[config.mk]
export PLATFORM = ihp-sg13g2
export DESIGN_NAME = flag_branch_unit
export DESIGN_NICKNAME = d
export VERILOG_FILES = /design/src/rtl/flag_branch_unit_pkg.sv /design/src/rtl/flag_branch_unit_br_cond_eval.sv /design/src/rtl/flag_branch_unit.sv
export SDC_FILE = /design/constraint.sdc
export NUM_CORES = 1
export LEC_CHECK = 0
export ABC_AREA = 1
export BUFFER_PORTS_ARGS = -buffer_cell sg13g2_buf_2
export CORE_MARGIN = 22
export CORE_UTILIZATION = 48
export CTS_CLUSTER_SIZE = 8
export DETAILED_ROUTE_END_ITERATION = 16
export PLACE_DENSITY = 0.77
export SYNTH_ARGS = -nofsm -noshare
export SYNTH_HDL_FRONTEND = slang
export SYNTH_SLANG_ARGS = --single-unit
[constraint.sdc]
create_clock -name clk -period 1.5 [get_ports clk]
set_input_delay 0.3 -clock clk [delete_from_list [all_inputs] [get_ports clk]]
set_output_delay 0.3 -clock clk [all_outputs]
set_load 0.005 [all_outputs]
[src/rtl/flag_branch_unit_pkg.sv]
// rtl/flag_branch_unit_pkg.sv - shared types for the flag/branch unit (opcodes, conditions, flags, FSM states)
package flag_branch_unit_pkg;

    localparam int DATA_W = 16;

    typedef enum logic [2:0] {
        OP_ADD    = 3'b000,
        OP_SUB    = 3'b001,
        OP_XOR    = 3'b010,
        OP_RED    = 3'b011,
        OP_SLL    = 3'b100,
        OP_SRA    = 3'b101,
        OP_ROR    = 3'b110,
        OP_PADDSB = 3'b111
    } opcode_e;

    typedef enum logic [2:0] {
        BR_NE  = 3'b000,
        BR_EQ  = 3'b001,
        BR_GT  = 3'b010,
        BR_LT  = 3'b011,
        BR_GTE = 3'b100,
        BR_LTE = 3'b101,
        BR_OV  = 3'b110,
        BR_AL  = 3'b111
    } br_cond_e;

    typedef struct packed {
        logic z;
        logic v;
        logic n;
    } flags_t;

    typedef enum logic [1:0] {
        ST_IDLE = 2'b00,
        ST_HOLD = 2'b01,
        ST_RESP = 2'b10
    } state_e;

endpackage

[src/rtl/flag_branch_unit_br_cond_eval.sv]
// rtl/flag_branch_unit_br_cond_eval.sv - combinational branch condition decode against {Z,V,N}
module br_cond_eval
    import flag_branch_unit_pkg::*;
(
    input  flags_t     flags,
    input  logic [2:0] br_cond,
    output logic       taken
);

    always_comb begin
        taken = 1'b0;
        case (br_cond_e'(br_cond))
            BR_NE:   taken = ~flags.z;
            BR_EQ:   taken = flags.z;
            BR_GT:   taken = ~flags.z & ~flags.n;
            BR_LT:   taken = flags.n;
            BR_GTE:  taken = flags.z | ~flags.n;
            BR_LTE:  taken = flags.z | flags.n;
            BR_OV:   taken = flags.v;
            BR_AL:   taken = 1'b1;
            default: taken = 1'b0;
        endcase
    end

endmodule

[src/rtl/flag_branch_unit.sv]
// rtl/flag_branch_unit.sv - ALU flag register and branch resolution FSM
// FLAG_BYPASS_EN: forward a same-cycle flag write into branch evaluation (no HOLD state).
module flag_branch_unit #(
    parameter int DATA_W = flag_branch_unit_pkg::DATA_W
) (
    input  logic              clk,
    input  logic              rst,
    input  logic              alu_vld,
    input  logic [2:0]        opcode,
    input  logic [DATA_W-1:0] A,
    input  logic [DATA_W-1:0] B,
    input  logic [DATA_W-1:0] result,
    input  logic              flush,
    input  logic              br_vld,
    input  logic [2:0]        br_cond,
    output logic [2:0]        flags,
    output logic              br_busy,
    output logic              br_done,
    output logic              br_taken
);
    import flag_branch_unit_pkg::*;

    localparam int MSB = DATA_W - 1;

    flags_t     flags_q;
    flags_t     flags_nxt;
    flags_t     eval_flags;
    state_e     state;
    logic [2:0] eval_cond;
    logic       flag_wr;
    logic       taken;
    logic       sum_msb;
    logic       diff_msb;

    assign flag_wr  = alu_vld & ~flush;
    // Overflow is judged on the unsaturated result, not on the result input.
    assign sum_msb  = 1'((A + B) >> MSB);
    assign diff_msb = 1'((A - B) >> MSB);

    always_comb begin
        flags_nxt = flags_q;
        if (flag_wr) begin
            case (opcode_e'(opcode))
                OP_ADD: begin
                    flags_nxt.z = (result == '0);
                    flags_nxt.n = result[MSB];
                    flags_nxt.v = (A[MSB] == B[MSB]) && (sum_msb != A[MSB]);
                end
                OP_SUB: begin
                    flags_nxt.z = (result == '0);
                    flags_nxt.n = result[MSB];
                    flags_nxt.v = (A[MSB] != B[MSB]) && (diff_msb != A[MSB]);
                end
                OP_XOR, OP_SLL, OP_SRA, OP_ROR: flags_nxt.z = (result == '0);
                default: ;
            endcase
        end
    end

    always_ff @(posedge clk or posedge rst) begin
        if (rst) flags_q <= '0;
        else     flags_q <= flags_nxt;
    end

`ifdef FLAG_BYPASS_EN
    assign eval_flags = flags_nxt;
    assign eval_cond  = br_cond;
`else
    logic [2:0] cond_q;
    assign eval_flags = flags_q;
    assign eval_cond  = (state == ST_HOLD) ? cond_q : br_cond;
`endif

    br_cond_eval u_br_cond_eval (
        .flags   (eval_flags),
        .br_cond (eval_cond),
        .taken   (taken)
    );

    always_ff @(posedge clk or posedge rst) begin
        if (rst) begin
            state    <= ST_IDLE;
            br_done  <= 1'b0;
            br_taken <= 1'b0;
`ifndef FLAG_BYPASS_EN
            cond_q   <= 3'b000;
`endif
        end else begin
            br_done  <= 1'b0;
            br_taken <= 1'b0;
            if (flush) begin
                state <= ST_IDLE;
            end else begin
                case (state)
                    ST_IDLE: begin
                        if (br_vld) begin
`ifdef FLAG_BYPASS_EN
                            state    <= ST_RESP;
                            br_done  <= 1'b1;
                            br_taken <= taken;
`else
                            cond_q <= br_cond;
                            // A write this cycle would race the capture; wait for it to land.
                            if (flag_wr) begin
                                state <= ST_HOLD;
                            end else begin
                                state    <= ST_RESP;
                                br_done  <= 1'b1;
                                br_taken <= taken;
                            end
`endif
                        end
                    end
                    ST_HOLD: begin
                        state    <= ST_RESP;
                        br_done  <= 1'b1;
                        br_taken <= taken;
                    end
                    ST_RESP: state <= ST_IDLE;
                    default: state <= ST_IDLE;
                endcase
            end
        end
    end

    assign flags   = flags_q;
    assign br_busy = (state != ST_IDLE);

endmodule
==> results of run 1 <==
## area by class of cell
type	count	area share, %
repair buffers	65	22.1
clock buffers	3	1.02
multi-input cells	147	50.0
flip-flops and latches	10	18.4
inverters	42	8.58
## sequential cells by signal, summed over array words and instances, names as in the netlist
register	count
cond_q	3
br_taken	1
state	2
flags	3
br_done	1
## cells in the final DEF, fill, tap and decap left out, types with 3 or more instances in the layout
cell	synthesis	routed
xor2_1	4	4
inv_1	42	42
nand2_1	49	49
nand2b_1	4	4
nand3_1	6	6
nor3_2	3	3
nor3_1	8	8
dfrbpq_1	10	10
nor2_1	16	16
o21ai_1	17	17
a22oi_1	5	5
nand2_2	6	6
nor4_1	4	4
buf_2	0	67
a21oi_1	10	10
## tightest hold or removal path, delay by kind of cell, from the launching register on
family | cells | cell delay, ns
AO/OA/AOI/OAI | 1 | 0.04
AND/OR/NAND/NOR | 1 | 0.04
flip-flops | 1 | 0.19
## metrics by stage
| step | cells | hold WS (ns) | power [mW] | setup WS (ns) | instance area, um2 |
|---|---|---|---|---|---|
| final | 267 | 0.301 | 0.716 | 0.370 | 2670 |
| after global routing | 267 | 0.317 | 0.761 | 0.230 | 2670 |
| after CTS | 267 | 0.306 | 0.722 | 0.359 | 2670 |
| after detailed placement | 264 | 0.285 | 0.633 | 0.194 | 2640 |
| after global placement | 264 | 0.282 | 0.629 | 0.219 | 2640 |
| after floorplan | 200 | 0.269 | 0.534 | 0.360 | 2060 |
## cell usage after synthesis (2+ instances only)
library cell and count:
nor3_2 3, nor2b_2 2, a22oi_1 5, nor4_1 4
nand3b_1 2, xnor2_1 2, nand2_1 49, o21ai_1 17
xor2_1 4, nor2b_1 2, nor3_1 8, nand2_2 6
a221oi_1 2, dfrbpq_1 10, nor2_1 16, nand2b_1 4
inv_1 42, nand3_1 6, a21oi_1 10
## routing by layer
layer | up-vias | wire length, um | GRT usage [%]
Metal1 | 776 | - | -
Metal3 | 8 | 1720 | 7.29
Metal2 | 516 | 3050 | 16.7
Metal4 | 0 | 31 | 0
Metal5 | - | 0 | 0
## report_power, final
group | switching (mW) | internal [mW]
clock | 0.0501 | 0.0397
combinational | 0.113 | 0.106
sequential | 0.0117 | 0.396
total | 0.175 | 0.541
## cell families after synthesis
group / Yosys count / synth area share [%]
simple gates: 106 / 43.8
flops: 10 / 23.8
xor+xnor: 6 / 4.23
compound gates: 35 / 16.7
buf+inv: 43 / 11.5
## worst max-delay path by stage
stage / start / to / slack (ns) / depth (start not counted)
2_1_floorplan: B[10] / flags[1] / 0.36 / 12
3_3_place_gp: B[10] / flags[1] / 0.22 / 11
3_5_place_dp: B[10] / flags[1] / 0.19 / 11
4_1_cts: B[10] / flags[1] / 0.36 / 11
5_1_grt: B[1] / flags[1] / 0.23 / 16
6_report: B[10] / flags[1] / 0.37 / 11
==> flow_summary_export.csv, run 1 <==
group,metric,value,unit
synthesis,synthesis.area,2060,um2
setup_path,critPathArrivalTime,1.17,ns
sta,rsz0062_at_grt,"no",
synthesis,synthTopCellsByArea,"dfrbpq_1 (24%), nand2_1 (17%), inv_1 (11%)",
placed_design,hpwl,4.34,mm
layout,syn_to_final_growth,29.5,%
clocking,ctsHoldBuffers,0,
min_path,hold_depth,2,
synthesis,yosys_warnings,1,
sta,drv_fanout,0,
sta,slew_headroom,90.1,%
grt,gr-usage-all-layers,5.67,%
status,status,"complete, no violations",
pwr,powerDensity,269,nW/um2
setup_path,slowest_stage,"xnor2_1",
placed_design,globalplace.congestion,0.524,
setup_path,reg2reg_setup_slack,0.38,ns
sta,hold_viol,0,
clocking,cts.sinks,10,
min_path,holdPathEnd,"cond_q[0]",
grt,gr-total-overflow,0,
die,taps,0,
synthesis,syn_area_per_cell,10.3,um2
routing,drt-initial-drc-count,35,
clocking,cts_buffers,3,
sta,finalCriticalPeriod,1.13,ns
die,rows,17,
clocking,cts_root_buf,"buf_2",
setup_path,slowest_delay,0.16,ns
routing,finalWirelength,4.80,mm
min_path,hold_class,"reg -> reg",
clocking,h-tree-depth,1,
synthesis,ys_seq_area_share,23.8,%
layout,layout.nets,328,
routing,vias_per_cell,4.87,
routing,drc,0,
synthesis,synthDistinctLibCells,25,
grt,first_global_vias,1348,
job,cap_viol_max_count,0,
setup_path,reg2reg_from,"state[1]",
setup_path,critical_path.top_delay_family,"simple AND/OR/NAND/NOR gates",
setup_path,path_common_cell,"nand2_2",
sta,finalSetupViolations,0,
synthesis,syn_nets,259,
layout,diodes,0,
routing,final_antenna_net_count,0,
sta,fin_skew,0.00318,ns
routing,wl_per_cell,18.0,um
sta,final.setup.tns,0,ns
clocking,cts_tree,"built",
clocking,clkLatencyLatePin,0.16,ns
setup_path,cp_max_fo,4,
die,fp.dieH,109,um
grt,antenna_found_initial,0,
die,core_area,4190,um2
setup_path,ff2ff_path_depth,10,
synthesis,ys.flop_type,"dfrbpq_1",
clocking,cts_setup_buffers,0,
layout,multi_input_area,1330,um2
sta,worst_slew_pin_slew,0.248,ns
setup_path,end_kind,"register",
setup_path,crit_type,"in -> reg",
clocking,cts-resized-gates,0,
grt,grt_pass1_wl,7.80,mm
pwr,ir_drop,3.23,mV
setup_path,crit_chain,"buf_2, xnor2_1, nor2_2, a221oi_1, nand2_1, nand2_2, nand2_2, nand2_2, nor2b_2, nor2b_2, a21oi_2",
sta,final-max-slew-violation-count,0,
layout,final-seq-area,490,um2
die,die_w,109,um
synthesis,synth_top_area_share,23.8,%
die,start_util,49.0,%
synthesis,ys_ff_latch,10,
sta,fmax,0.885,GHz
synthesis,synth_top_area_cell,"dfrbpq_1",
pwr,p_leak,104,nW
routing,drt_first_pass_iters,4,
clocking,clkSlewWorstSetupHoldPaths,0.05,ns
layout,utilization,63.5,%
die,dieArea,12000,um2
layout,fillCellCount,266,
die,pin_count,65,
setup_path,cp_data_required_time,1.54,ns
layout,layout-drive-gt1-share,30.0,%
min_path,hp-start,"cond_q[0]",
setup_path,path_buf_inv,1,
clocking,clockBufferDepth,2,
routing,vias,1300,
sta,min_period_over_period,75.3,%
grt,grt_max_degree,8,
setup_path,start_kind,"input port",
synthesis,syn_inst,200,
placed_design,port_buffers,64,
setup_path,reg2reg_to,"br_taken",
Note: power is estimated with default switching activity, not from simulation.
==> inputs of run 2 (changes only) <==
--- a/config.mk
+++ b/config.mk
@@ -5,13 +5,13 @@
 export SDC_FILE = /design/constraint.sdc
 export NUM_CORES = 1
 export LEC_CHECK = 0
-export ABC_AREA = 1
+export ABC_AREA = 0
 export BUFFER_PORTS_ARGS = -buffer_cell sg13g2_buf_2
 export CORE_MARGIN = 22
-export CORE_UTILIZATION = 48
+export CORE_UTILIZATION = 44
 export CTS_CLUSTER_SIZE = 8
 export DETAILED_ROUTE_END_ITERATION = 16
-export PLACE_DENSITY = 0.77
+export PLACE_DENSITY = 0.74
 export SYNTH_ARGS = -nofsm -noshare
 export SYNTH_HDL_FRONTEND = slang
 export SYNTH_SLANG_ARGS = --single-unit
==> constraint.sdc (replaced) <==
create_clock -name clk -period 0.9 [get_ports clk]
set_input_delay 0.18 -clock clk [delete_from_list [all_inputs] [get_ports clk]]
set_output_delay 0.18 -clock clk [all_outputs]
set_load 0.005 [all_outputs]
==> run 2 against run 1 <==
  * The run now ends with negative setup slack unresolved
  * Power increased by 87%
  * Setup slack worse by 0.60 ns
  * Combinational power rose by 120%
  * Clock-buffer cell count unchanged
  * Non-clock buffer count up 48
  * Critical endpoint is now br_taken
  * Highest routed layer unchanged
==> flow_summary_export.csv, run 2 <==
group,metric,value,unit
setup_path,crit_type,"reg -> reg",
sta,fin_skew,0.000818,ns
layout,final-seq-area,490,um2
routing,drt-initial-drc-count,78,
clocking,clkLatencyLatePin,0.16,ns
die,taps,0,
min_path,hold_class,"in -> reg",
routing,wl_per_cell,21.0,um
sta,rsz0062_at_grt,"yes",
die,fp.dieH,113,um
sta,fmax,0.882,GHz
die,rows,17,
routing,final_antenna_net_count,0,
synthesis,synthesis.area,2080,um2
routing,drc,0,
sta,slew_headroom,92.6,%
placed_design,place_ws,-0.346,ns
grt,grt_busiest_layer,"Metal2",
synthesis,yosysMostFrequentCell,"nor2_1",
grt,grt_pass1_wl,9.50,mm
setup_path,end_kind,"register",
grt,antenna_found_initial,0,
grt,grt_max_degree,8,
die,die_w,113,um
status,violations,"negative setup slack",
setup_path,critPathArrivalTime,1.18,ns
sta,final-max-slew-violation-count,0,
synthesis,syn_inst,171,
placed_design,port_buffers,64,
grt,gr-usage-all-layers,6.67,%
sta,finalSetupViolations,2,
job,cap_viol_max_count,0,
clocking,cts_tree,"built",
die,pin_count,65,
layout,diodes,0,
grt,use_metal2,17.5,%
sta,min_period_over_period,126,%
layout,layout-drive-gt1-share,27.2,%
synthesis,synthTopCellsByArea,"dfrbpq_1 (24%), o21ai_1 (7.4%), nor2_1 (7.0%)",
layout,final_cells,287,
clocking,clockBufferDepth,2,
grt,use_metal4,0,%
placed_design,postPlaceCellArea,3000,um2
setup_path,crit_chain,"nand2b_2, mux2_2, nand2b_1, o21ai_1, a221oi_1, mux2_1, and3_1",
die,dieArea,12700,um2
layout,final_common_cell,"buf_2",
synthesis,ys_seq_area_share,23.6,%
setup_path,slowest_stage,"dfrbpq_1",
setup_path,cp_max_fo,4,
clocking,clkSlewWorstSetupHoldPaths,0.06,ns
synthesis,yosys_warnings,1,
clocking,ctsHoldBuffers,0,
setup_path,slowest_delay,0.19,ns
synthesis,syn_nets,230,
layout,multi_input_area,1520,um2
routing,vias_per_cell,5.56,
routing,finalWirelength,6.03,mm
die,core_area,4380,um2
sta,whs,0.211,ns
layout,fin_area,3160,um2
layout,fillCellCount,226,
sta,hold_viol,0,
synthesis,ys_top_cells_by_count,"nor2_1 (20), o21ai_1 (17), inv_1 (14)",
synthesis,ys.flop_type,"dfrbpq_1",
grt,first_global_vias,1586,
synthesis,synthDistinctLibCells,28,
routing,drt_first_pass_iters,4,
sta,fin_ws,-0.234,ns
grt,gr-total-overflow,0,
pwr,p_leak,97.7,nW
clocking,cts_root_buf,"buf_2",
layout,layout.nets,348,
pwr,ir_drop,4.97,mV
clocking,cts_buffers,3,
synthesis,synth_top_area_share,23.6,%
sta,finalCriticalPeriod,1.13,ns
die,start_util,47.4,%
placed_design,globalplace.congestion,0.579,
setup_path,start_kind,"register",
placed_design,dp_cells,282,
clocking,h-tree-depth,1,
synthesis,synth_top_area_cell,"dfrbpq_1",
grt,gr-usage-metal3,10.1,%
synthesis,syn_area_per_cell,12.1,um2
layout,utilization,72.1,%
clocking,cts.sinks,10,
layout,syn_to_final_growth,52.1,%
layout,layout_common_cells,"buf_2 (63), buf_1 (47), nor2_1 (19)",
placed_design,hpwl,5.20,mm
setup_path,cp_data_required_time,0.95,ns
synthesis,ys_ff_latch,10,
sta,worst_slew_pin_slew,0.185,ns
sta,drv_fanout,0,
status,status,"finished with violations",
pwr,powerDensity,424,nW/um2
routing,vias,1597,
run 2: cell count changes in the layout (fill, tap and decap cells not counted), sizes merged, moves of 3 or more:
cell / previous run / this run
nand2b: 4 / 11
nor2b: 4 / 11
nand2: 55 / 9
nand4: 1 / 6
nor3: 11 / 8
buf: 68 / 116
nor4: 4 / 7
mux2: 0 / 9
nor2: 17 / 20
inv: 42 / 14
run 2: path summary, 6_finish.rpt:
path                            startpoint        end  slack [ns]  cells after the start
min in group asynchronous              rst   state[1]        0.27                      2
worst min register to register   cond_q[0]  cond_q[0]        0.33                      1
worst max-delay path              state[1]   br_taken       -0.23                      7
worst min-delay path               alu_vld   state[0]        0.21                      3
worst max register to register    state[1]   br_taken       -0.23                      7
max in group asynchronous              rst  cond_q[0]        0.43                      3
run 2: timing repair:
item / in CTS / in global routing
setup buffers: 2 / 1
gates cloned: 0 / 0
endpoints found under the hold margin: 0 / 0
endpoints found under the setup margin: 2 / 6
pin swaps: 4 / 1
gates resized for setup: 8 / 1
run 2: per-stage QoR:
step                setup TNS [ns]  power, mW
finish                      -0.376       1.34
global route                -0.524       1.42
floorplan                   -0.284      0.922
global placement            -0.518       1.14
CTS                         -0.377       1.34
detailed placement          -0.576       1.16
run 2: worst max-delay path, delay by kind of cell (launching register included):
family,cells,cell delay (ns)
simple gates,3,0.32
mux,2,0.32
flops,1,0.19
compound gates,2,0.19
run 2: power breakdown:
| group | internal [mW] | switching, mW |
|---|---|---|
| sequential | 0.672 | 0.0273 |
| clock | 0.0663 | 0.0901 |
| combinational | 0.273 | 0.211 |
run 2: cells by family after synthesis:
group	after synthesis	share of synthesized area (%)
flip-flops	10	23.6
buffers and inverters	14	3.67
AO/OA/AOI/OAI	41	19.6
AND/OR/NAND/NOR	89	39.4
XOR/XNOR	8	5.60
multiplexers	9	8.13
run 2: cell type report:
| class | count | area share, % |
|---|---|---|
| multi-input cells | 147 | 48.3 |
| repair buffers | 113 | 32.9 |
| flip-flops and latches | 10 | 15.5 |
| inverters | 14 | 2.41 |
| clock buffers | 3 | 0.862 |
run 2: metal layers:
layer   wire [um]  part of all wire [%]
Metal5          0                     0
Metal4        244                   4.0
Metal3       2650                    44
Metal2       3140                    52
